===== config.mk =====
export PLATFORM = ihp-sg13g2
export DESIGN_NAME = mem_req_fifo
export DESIGN_NICKNAME = d
export VERILOG_FILES = /design/src/rtl/mem_pkg.sv /design/src/rtl/mem_req_ram.sv /design/src/rtl/mem_req_fifo.sv
export SDC_FILE = /design/constraint.sdc
export NUM_CORES = 1
export LEC_CHECK = 0
export BUFFER_PORTS_ARGS = -buffer_cell sg13g2_buf_1
export CORE_MARGIN = 20
export CORE_UTILIZATION = 65
export DETAILED_ROUTE_END_ITERATION = 6
export HOLD_SLACK_MARGIN = 0.12
export PLACE_DENSITY_LB_ADDON = 0.3
export SYNTH_ARGS = -nofsm -noshare
export SYNTH_HDL_FRONTEND = slang
export SYNTH_SLANG_ARGS = --single-unit

===== constraint.sdc =====
create_clock -name clk -period 2.8 [get_ports clk]
set_input_delay 0.14 -clock clk [delete_from_list [all_inputs] [get_ports clk]]
set_output_delay 0.14 -clock clk [all_outputs]
set_load 0.02 [all_outputs]

===== src/rtl/mem_pkg.sv =====
// Shared memory-request definitions for the request FIFO and mem_shim.
// Command encodings, field widths and the stored request record.
package mem_pkg;

  localparam logic [1:0] CMD_NOOP  = 2'd0;
  localparam logic [1:0] CMD_RSVD  = 2'd1;
  localparam logic [1:0] CMD_READ  = 2'd2;
  localparam logic [1:0] CMD_WRITE = 2'd3;

  localparam int MEM_ADDR_W = 22;
  localparam int MEM_DATA_W = 64;

  typedef struct packed {
    logic [1:0]            cmd;
    logic [MEM_ADDR_W-1:0] addr;
    logic [MEM_DATA_W-1:0] dta;
  } mem_req_t;

endpackage


===== src/rtl/mem_req_ram.sv =====
// Simple dual-port storage array for queued memory requests.
// Synchronous write, asynchronous read; contents are never reset.
module mem_req_ram #(
  parameter int DEPTH = 16,
  parameter int WIDTH = 88,
  parameter int AW    = $clog2(DEPTH)
) (
  input  logic             clk,
  input  logic             i_we,
  input  logic [AW-1:0]    i_waddr,
  input  logic [WIDTH-1:0] i_wdata,
  input  logic [AW-1:0]    i_raddr,
  output logic [WIDTH-1:0] o_rdata
);

  logic [WIDTH-1:0] r_mem [DEPTH];

  // Store one record per accepted push.
  always_ff @(posedge clk) begin
    if (i_we) r_mem[i_waddr] <= i_wdata;
  end

  assign o_rdata = r_mem[i_raddr];

endmodule


===== src/rtl/mem_req_fifo.sv =====
// First-word-fall-through request queue in front of mem_shim.
// Drops NOOP pushes, flags almost-full and latches overflow.
module mem_req_fifo
  import mem_pkg::*;
#(
  parameter int DEPTH     = 16,
  parameter int AF_MARGIN = 4
) (
  input  logic                    clk,
  input  logic                    rst,
  input  logic [1:0]              mem_req_wr_cmd,
  input  logic [MEM_ADDR_W-1:0]   mem_req_wr_addr,
  input  logic [MEM_DATA_W-1:0]   mem_req_wr_dta,
  input  logic                    mem_req_wr_en,
  output logic                    mem_req_wr_almost_full,
  output logic                    mem_req_wr_overflow,
  output logic [1:0]              mem_req_rd_cmd,
  output logic [MEM_ADDR_W-1:0]   mem_req_rd_addr,
  output logic [MEM_DATA_W-1:0]   mem_req_rd_dta,
  output logic                    mem_req_rd_valid,
  input  logic                    mem_req_rd_en,
  output logic [$clog2(DEPTH):0]  mem_req_level
);

  localparam int AW = $clog2(DEPTH);
  localparam int CW = AW + 1;
  localparam int RW = $bits(mem_req_t);

  localparam logic [CW-1:0] FULL_LVL = CW'(DEPTH);
  localparam logic [CW-1:0] AF_LVL   = CW'(AF_MARGIN);
  localparam logic [AW-1:0] PTR_ONE  = AW'(1);
  localparam logic [CW-1:0] CNT_ONE  = CW'(1);

  logic [AW-1:0] r_wr_ptr;
  logic [AW-1:0] r_rd_ptr;
  logic [CW-1:0] r_count;
  logic          r_ovf;

  logic          w_valid;
  logic          w_full;
  logic          w_push_req;
  logic          w_pop;
  logic          w_push;
  logic          w_drop;
  mem_req_t      w_wr_rec;
  logic [RW-1:0] w_rd_raw;
  mem_req_t      w_head;

  assign w_valid    = (r_count != '0);
  assign w_full     = (r_count == FULL_LVL);
  assign w_push_req = mem_req_wr_en && (mem_req_wr_cmd != CMD_NOOP);
  assign w_pop      = mem_req_rd_en && w_valid;
  assign w_push     = w_push_req && (!w_full || w_pop);
  assign w_drop     = w_push_req && w_full && !w_pop;

  assign w_wr_rec = '{cmd:  mem_req_wr_cmd,
                      addr: mem_req_wr_addr,
                      dta:  mem_req_wr_dta};

  mem_req_ram #(
    .DEPTH (DEPTH),
    .WIDTH (RW),
    .AW    (AW)
  ) u_ram (
    .clk     (clk),
    .i_we    (w_push),
    .i_waddr (r_wr_ptr),
    .i_wdata (w_wr_rec),
    .i_raddr (r_rd_ptr),
    .o_rdata (w_rd_raw)
  );

  // Advance pointers and occupancy on accepted pushes and pops.
  always_ff @(posedge clk or posedge rst) begin
    if (rst) begin
      r_wr_ptr <= '0;
      r_rd_ptr <= '0;
      r_count  <= '0;
    end else begin
      if (w_push) r_wr_ptr <= r_wr_ptr + PTR_ONE;
      if (w_pop)  r_rd_ptr <= r_rd_ptr + PTR_ONE;
      if (w_push && !w_pop)      r_count <= r_count + CNT_ONE;
      else if (w_pop && !w_push) r_count <= r_count - CNT_ONE;
    end
  end

  // Sticky record of any push lost to a full queue.
  always_ff @(posedge clk or posedge rst) begin
    if (rst)         r_ovf <= 1'b0;
    else if (w_drop) r_ovf <= 1'b1;
  end

  assign w_head = w_rd_raw & {RW{w_valid}};

  assign mem_req_rd_valid       = w_valid;
  assign mem_req_rd_cmd         = w_head.cmd;
  assign mem_req_rd_addr        = w_head.addr;
  assign mem_req_rd_dta         = w_head.dta;
  assign mem_req_wr_almost_full = (FULL_LVL - r_count) <= AF_LVL;
  assign mem_req_wr_overflow    = r_ovf;
  assign mem_req_level          = r_count;

endmodule


Word-level counts from Yosys, hierarchy flattened
Memory sizes are Yosys's and may differ from the RTL's.
Index checks and enable logic that the tools add are counted.

storage, ports and cells
  register bits = 14
  bits in latches = 0
  RAM bits = 1,408
  bits in read-only memories = 0
  input port bits = 92
  output and inout port bits = 96
  memories kept = 1

operators by class
  $add $sub $neg = 5
  multiply operators = 0
  div/mod/pow operators = 0
  magnitude comparators = 1
  equality and inequality tests = 1
  shift-type cells = 0
  muxes and demuxes = 4
  bitwise operators = 1
  reduce and logical (&&, ||, !) cells = 14

memory list
  memory       depth  bits a word  rd ports  clocked after memory_dff  write ports  RTL line           source
  u_ram.r_mem  16     88           1         0                         1            mem_req_ram.sv:16  logic [WIDTH-1:0] r_mem [DEPTH];

operators by type and width
  operator             number
  $and 88x88->88       1
  $mux 5               2
  $add 4x1->4 const B  2
  $logic_and 1x1->1    7
  $add 5x1->5 const B  1
  $eq 5x5->1 const B   1
  $le 5x3->1 const B   1
  $reduce_bool 5->1    1
  $sub 5x1->5 const B  1
  $sub 5x5->5 const A  1
  $reduce_bool 2->1    2
  $logic_not 1->1      3
  $mux 1               2
  $logic_or 1x1->1     1

Depth between registers and ports, before layout
Gate-level depths: netlist (run 1).

  word-level depth = 8
  gate-level depth with buffers = 11
  mapped depth without buffers = 5

Hierarchy
Synthesis (run 1) repeated with hierarchy kept, for this count alone.

second synthesis, totals
  cell total of the unflattened synthesis = 4,191
  area, all modules = 120,720.5 sq um

modules (own cells, without submodules)
  module        instances  cells an instance  area each (sq um)
  mem_req_ram   1          4,021              118,528.9
  mem_req_fifo  1          170                2,191.7

Worst setup path before layout (run 1)
Ideal clock, no wire load.

  path kind = register -> register
  start point = register r_count[1] (netlist: mem_req_level[1])
  end point = memory u_ram.r_mem[12][67]
  library setup time = 0.122 ns
  data arrival time = 1.306 ns
  data required time = 2.678 ns
  path slack = 1.372 ns
  cell stages (with the launch flop) = 11
  path buffers = 5
  period minus slack after synthesis = 1.428 ns
  path through = dfrbpq_1 buf_16 nor4_2 a21o_1 buf_2 nor3_2 nand3_1 buf_8 buf_16 buf_16 mux2_1

on the way
  cells in the longest elaborated chain, start to end = 6

ends and longest elaborated chain
  what                                                  RTL line                                source
  start: declaration                                    mem_req_fifo.sv:36                      logic [CW-1:0] r_count;
  start signal: assignment                              mem_req_fifo.sv:82                      if (w_push && !w_pop) r_count <= r_count + CNT_ONE;
  start signal: assignment                              mem_req_fifo.sv:83                      else if (w_pop && !w_push) r_count <= r_count - CNT_ONE;
  $eq 5x5->1 or $reduce_bool 5->1 (tied branches)       mem_req_fifo.sv:50, mem_req_fifo.sv:49
  $logic_not 1->1 or $logic_and 1x1->1 (tied branches)  mem_req_fifo.sv:53, mem_req_fifo.sv:52
  $logic_or 1x1->1 (*)                                  mem_req_fifo.sv:53                      assign w_push = w_push_req && (!w_full || w_pop);
  $logic_and 1x1->1 (*)                                 mem_req_fifo.sv:53
  $mux 1 (*)                                            mem_req_ram.sv:20                       if (i_we) r_mem[i_waddr] <= i_wdata;
  $mux 1 (implied by the code) (*)                      mem_req_ram.sv:20
  end: declaration                                      mem_req_ram.sv:16

Every way passes the cells marked *; elsewhere a longest branch is shown, timed or not.

Worst setup path after layout (run 1)
  start point = register r_rd_ptr[0]
  end point = output mem_req_rd_dta[17]

on the way
  cells in the longest elaborated chain, start to end = 2

ends and longest elaborated chain
  what                      RTL line            source
  start: declaration        mem_req_fifo.sv:35  logic [AW-1:0] r_rd_ptr;
  start signal: assignment  mem_req_fifo.sv:81  if (w_pop) r_rd_ptr <= r_rd_ptr + PTR_ONE;
  $mem_v2 16x88             -
  $and 88x88->88            mem_req_fifo.sv:93  assign w_head = w_rd_raw & {RW{w_valid}};
  end: declaration          mem_req_fifo.sv:19  output logic [MEM_DATA_W-1:0] mem_req_rd_dta,

Every way passes these cells.

==> run summary, run 1 <==
worst r2r path cells = 7
Final ANT Viol Nets = 0
Metal3 wire length = 95600 µm
Distinct cells, synth = 33
DP Worst Slack = 0.508 ns
r2r startpoint = mem_req_level[0]
post-synthesis mux area share = 35.2%
syn avg cell area = 30.7 µm²
Num Clock Sinks = 1422
Max Slew Vio Count = 0
r2r endpoint = u_ram.r_mem[12][64]
Setup CP Type = register to primary output
total CTS buffers = 227
WP buf/inv = 4
Core Region = 184000 µm²
vias in the first global route = 40590
I/O pin count = 188
CTS tree = done
# Max-Cap Violations = 0
Leakage = 3.78 µW
status = finished with violations
post-synth top area share = 57.9%
largest net degree at the start of global routing = 17
die height = 470 µm
failing checks = fanout limit
largest family of logic cells by synthesized area = multiplexers
RSZ-0062 raised after global routing = false
share of cells above drive strength 1 = 6.76%
synthesized cell area = 120000 µm²
CP max FO = 8
I/O Buffers = 187
Setup-failing EPs final = 0
Compound-Gate Fraction of Synth Area = 0.146%
antenna violations before repair = 1
ratio of final minimum period to clock period = 88.6%
CP Data Arrival Time = 2.34 ns
first-pass GRT wire length = 320000 µm
via count = 36716
Die ar. = 221000 µm²
CTS Buffer Depth = 4
CTS root buf = buf_16
GP Congestion = 0.490
DRT Pass-1 Iters = 5
setup ws final = 0.319 ns
Synth Register Bits = 1422
Tot GR Track Use = 12.3%
final net count = 6083
DR iter-0 viols = 1593
Main synth FF type = dfrbpq_1
top cells by area, synth = dfrbpq_1 (58%), mux2_1 (21%), mux4_1 (14%), buf_8 (2.1%), buf_1 (1.5%)
Crit. Startpoint = r_rd_ptr[0]
wl on Metal2 = 115000 µm
Slew @ Worst Pin = 0.579 ns
PwrDens = 601 nW/µm²
CP startpoint kind = register
largest area contributor in the netlist = dfrbpq_1
well tap count = 0
initial core utilization = 65.5%
max-fanout violation count = 1
worst-skew pair later-pin latency = 0.42 ns
Worst Path Required = 2.66 ns
post-synthesis simple-gate area fraction = 1.09%
worst vdd ir = 9.44 mV
htree depth = 5
Overflow after GRT = 0
die width = 470 µm
CP max stage delay = 0.42 ns
R2R setup slack = 0.52 ns
# rows = 113
Synthesis Warnings = 1
crit path cell chain = buf_8 -> buf_8 -> buf_1 -> mux4_1 -> mux4_1 -> and2_1 -> buf_1
highest-delay cell along the critical path = dfrbpq_1
setup TNS = 0 ns
Area Growth Syn to Fin = 18.7%
Final Skew = 0.0124 ns
Final Hold Vio Count = 0
Seq/Total Area, Yosys = 57.9%
routed wl Metal4 = 2880 µm
# Post-CTS Setup Buffers = 0
ANT cells = 0
top cell family by delay on the critical path = buffers and inverters
DR DRC count = 0
Top Metal Used = Metal5
Post-Synthesis Cells = 3919
Fin Hold WS = 0.215 ns
post-DP HPWL = 154000 µm
fin crit period = 2.48 ns
Worst-path clk slew = 0.02 ns
post-synthesis xor/xnor area fraction = 0.133%
Fmax = 0.403 GHz
Setup crit end kind = primary output
per-cell routed wire length = 35.6 µm
worst min path class = primary input to asynchronous set/reset pin
routed vias/inst = 6.12
Routed WL = 214000 µm
Fillers = 6234
Rel. slew slack = 76.9%
## layout make-up
cell class                 count  area [µm²]  share of cell area [%]
sequential                  1422       69700                    48.8
multi-input combinational   2020       44000                    30.8
clock buffer                 241       10900                    7.65
tie                         1408       10200                    7.15
timing repair buffer         904        7980                    5.59
inverter                       8        43.5                  0.0305
clock inverter                 1        7.26                 0.00508
## synth_stat cells (2+ instances only)
cell	count
dfrbpq_1	1422
mux2_1	1410
mux4_1	440
buf_1	256
buf_8	107
and2_1	89
buf_2	43
buf_16	31
buf_4	31
nand2_1	12
nand3_1	9
o21ai_1	9
xnor2_1	9
inv_1	8
nor2_1	7
a21oi_1	5
nor2b_1	5
or3_1	4
nor3_2	3
a22oi_1	2
nand2b_1	2
nor3_1	2
or2_1	2
xor2_1	2
## routing by layer
| metal | vias to the layer above | track usage (%) |
|---|---|---|
| Metal1 | 18881 | - |
| Metal5 | - | 0 |
| Metal3 | 412 | 20.0 |
| Metal4 | 2 | 0.105 |
| Metal2 | 17421 | 29.8 |
## repair_timing
item | 4_1_cts | 5_1_grt
gates resized for setup | 0 | 0
hold buffers | 89 | 0
endpoints found under the hold margin | 935 | 0
## flip-flops by register name, summed over array words and instances, names as in the netlist
name / count
r_rd_ptr: 4
mem_req_level: 5
u_ram.r_mem: 1408
r_wr_ptr: 4
mem_req_wr_overflow: 1
## power by group
part | switching [µW] | total (µW) | internal [µW]
Clock | 6120 | 18600 | 12500
Sequential | 3500 | 44000 | 40500
Combinational | 8900 | 23300 | 14400
## per-stage QoR
stage	cells	util (%)	cell area [µm²]	total power (µW)
detailed placement	5673	71.0	130000	67100
floorplan	5326	-	131000	61400
global placement	5673	71.0	130000	66500
finish	6004	77.8	143000	85900
global route	6004	77.8	143000	88800
CTS	6004	77.8	143000	86000
## worst max path at each step
stage	to	cells past startpoint	slack, ns
3_5_place_dp	u_ram.r_mem[12][57]	8	0.51
4_1_cts	mem_req_rd_dta[17]	7	0.20
5_1_grt	mem_req_rd_dta[17]	7	0.09
6_report	mem_req_rd_dta[17]	7	0.32
2_1_floorplan	u_ram.r_mem[12][67]	10	1.37
3_3_place_gp	u_ram.r_mem[12][65]	8	0.56
## layout by cell type (no fill, tap or decap), types with 9 or more instances in the layout
master and count:
and2_1 89, buf_1 656, buf_16 241, buf_2 124
buf_4 20, buf_8 15, dfrbpq_1 1422, dlygate4sd3_1 89
mux2_1 1410, mux4_1 440, nand2_1 12, nand3_1 9
o21ai_1 9, tiehi 1408, xnor2_1 9
## logic make-up (layout without fill, tap and decap cells)
| logic type | after synthesis | count (layout) |
|---|---|---|
| buf+inv | 476 | 1154 |
| mux | 1850 | 1850 |
| xor+xnor | 11 | 11 |
| compound gates | 18 | 18 |
| other cells | 1 | 1408 |
| simple gates | 141 | 141 |
| flops | 1422 | 1422 |
No activity file was read; power rests on OpenSTA's default activity.
==> run 2, diff against run 1 <==
--- a/config.mk
+++ b/config.mk
@@ -11,6 +11,7 @@
 export DETAILED_ROUTE_END_ITERATION = 6
 export HOLD_SLACK_MARGIN = 0.12
 export PLACE_DENSITY_LB_ADDON = 0.3
+export RECOVER_POWER = 25
 export SYNTH_ARGS = -nofsm -noshare
 export SYNTH_HDL_FRONTEND = slang
 export SYNTH_SLANG_ARGS = --single-unit
==> run summary, run 2 (synthesis results as in run 1) <==
largest net degree at the start of global routing = 17 (unchanged)
Finished Layout Cells = 6004 (unchanged)
antenna violations before repair = 1 (unchanged)
P_int = 67300 µW (about the same)
GRT Metal4 Usage = 0.105% (unchanged)
CP max stage delay = 0.55 ns (+0.13 ns)
# Max-Cap Violations = 0 (unchanged)
# placed instances = 5673 (unchanged)
Max Slew Vio Count = 0 (unchanged)
well tap count = 0 (unchanged)
Final Hold Vio Count = 0 (unchanged)
max FFs per register = 1408 (unchanged)
Setup crit end kind = register
DR DRC count = 0 (unchanged)
CP dominant cell by count = buf_1
CP startpoint kind = primary input
CP Data Arrival Time = 2.86 ns (+0.52 ns)
ANT cells = 0 (unchanged)
worst vdd ir = 10.7 mV (+13%)
commonest non-fill, non-tap cells in the layout = dfrbpq_1 (1422), mux2_1 (1410), tiehi (1408)
Rel. slew slack = 75.7% (-1.2 points)
commonest non-fill, non-tap cell in the layout = dfrbpq_1
hold_sp = mem_req_wr_en
CTS resizes = 0 (unchanged)
R2R setup slack = 0.28 ns (-0.24 ns)
Worst Hold Depth = 4
Post-DP Area = 130000 µm² (unchanged)
CP max FO = 7 (-1)
Tot GR Track Use = 12.3% (unchanged)
RSZ-0062 raised after global routing = false
post-DP HPWL = 154000 µm (unchanged)
worst-skew pair later-pin latency = 0.42 ns (about the same)
Top reg by flops = u_ram.r_mem
setup TNS = 0 ns (unchanged)
Fillers = 6269 (+0.56%)
Metal2 Usage GRT = 29.8% (unchanged)
CTS Buffer Depth = 4 (unchanged)
Net Sw Power = 18500 µW (about the same)
ratio of final minimum period to clock period = 91.3% (+2.7 points)
Min-Delay Endpoint = r_wr_ptr[0]
Leakage = 3.79 µW (+0.16%)
r2r endpoint = u_ram.r_mem[4][7]
most used routing layer = Metal2
I/O Buffers = 187 (unchanged)
Setup CP Type = primary input to register
routed vias/inst = 6.12 (about the same)
post-route cell area = 143000 µm² (-0.18%)
first-pass GRT wire length = 320000 µm (unchanged)
r2r startpoint = mem_req_level[0]
Slew @ Worst Pin = 0.610 ns (+0.0309 ns)
via count = 36718 (+0.0054%)
per-cell routed wire length = 35.6 µm (about the same)
Area Growth Syn to Fin = 18.5%
worst min path class = primary input to register
status = finished with violations
PwrDens = 602 nW/µm² (+0.16%)
Final ANT Viol Nets = 0 (unchanged)
Reg power frac = 51.2% (about the same)
Num Clock Sinks = 1422 (unchanged)
worst r2r path cells = 8 (+1)
GP Congestion = 0.490 (unchanged)
max-fanout violation count = 1 (unchanged)
Metal3 Use GR = 20.0% (unchanged)
Fmax = 0.391 GHz (-3.0%)
switching part of the total power = 21.6% (about the same)
Routed WL = 214000 µm (about the same)
vias in the first global route = 40590 (unchanged)
failing checks = fanout limit
Die ar. = 221000 µm² (unchanged)
CTS root buf = buf_16
Fin Hold WS = 0.192 ns (-0.0232 ns)
I/O pin count = 188 (unchanged)
die width = 470 µm (unchanged)
CTS tree = done
Final Skew = 0.0119 ns (-0.000498 ns)
Overflow after GRT = 0 (unchanged)
fin crit period = 2.56 ns (+0.0768 ns)
Worst-path clk slew = 0.02 ns (about the same)
Worst Path Required = 3.10 ns (+0.44 ns)
total CTS buffers = 227 (unchanged)
htree depth = 5 (unchanged)
DR iter-0 viols = 1561 (-2.0%)
# rows = 113 (unchanged)
DRT Pass-1 Iters = 5 (unchanged)
crit path cell chain = dlygate4sd3_1 -> buf_1 -> o21ai_1 -> a21oi_1 -> nand3_1 -> nor3_1 -> buf_1 -> buf_1 -> mux2_1
die height = 470 µm (unchanged)
initial core utilization = 65.5% (unchanged)
Core Region = 184000 µm² (unchanged)
Logic pwr share = 27.1% (about the same)
share of cells above drive strength 1 = 5.90% (-0.87 points)
Setup-failing EPs final = 0 (unchanged)
final net count = 6083 (unchanged)
highest-delay cell along the critical path = nor3_1
Clock power frac = 21.7% (about the same)
[run 2: cell types whose count changed in the layout (fill, tap and decap cells not counted)]
cell     before  now
a21oi_1       5    6
nor3_1        2    5
buf_8        15    9
buf_1       656  704
buf_2       124   93
a21oi_2       1    0
buf_4        20    9
nor3_2        3    0
[run 2: metrics by stage]
step	util [%]	total power (µW)	setup slack [ns]
finish	77.6	85800	0.243
global placement	71.0	66500	0.563
global route	77.6	88700	0.0870
CTS	77.8	86000	0.196
detailed placement	71.0	67100	0.508
floorplan	-	61400	1.37
[run 2: worst max-delay path: cells and delay by family]
kind,cells,cell delay [ns]
buffers and inverters,4,1.26
AO/OA/AOI/OAI,2,0.42
multiplexers,1,0.23
AND/OR/NAND/NOR,2,0.80
[run 2: metal layers]
metal | wire length (µm) | up-vias | part of all wire [%]
Metal4 | 2830 | 9 | 1.3
Metal5 | 36 | - | 0.017
Metal2 | 115000 | 17413 | 54
Metal3 | 95500 | 415 | 45
Metal1 | - | 18881 | -
[run 2: worst max-delay path by stage]
stage          slack [ns]  depth (start not counted)         startpoint                   to
6_report             0.24                          9  mem_req_wr_cmd[0]  u_ram.r_mem[15][80]
5_1_grt              0.09                          7        r_rd_ptr[0]   mem_req_rd_dta[17]
4_1_cts              0.20                          7        r_rd_ptr[0]   mem_req_rd_dta[17]
3_3_place_gp         0.56                          8  mem_req_wr_cmd[0]  u_ram.r_mem[12][65]
2_1_floorplan        1.37                         10   mem_req_level[1]  u_ram.r_mem[12][67]
3_5_place_dp         0.51                          8  mem_req_wr_cmd[0]  u_ram.r_mem[12][57]
[run 2: final cells by class]
class	count	area, µm²	area share (%)
Clock buffer	241	10900	7.67
Clock inverter	1	7.26	0.00509
Inverter	8	43.5	0.0305
Multi-Input combinational cell	2020	44000	30.8
Sequential cell	1422	69700	48.9
Tie cell	1408	10200	7.17
Timing Repair Buffer	904	7750	5.44
[run 2: repair_timing]
action / in CTS / in global routing
setup buffers: 0 / 0
hold buffers: 89 / 0
endpoints found under the hold margin: 935 / 0
[run 2: power groups by stage]
stage | clock network [µW] | registers [µW] | logic [µW]
detailed placement | 0 | 44100 | 23000
finish | 18600 | 44000 | 23300
CTS | 18600 | 44000 | 23400
floorplan | 0 | 42600 | 18800
global route | 19400 | 44600 | 24700
global placement | 0 | 43800 | 22700
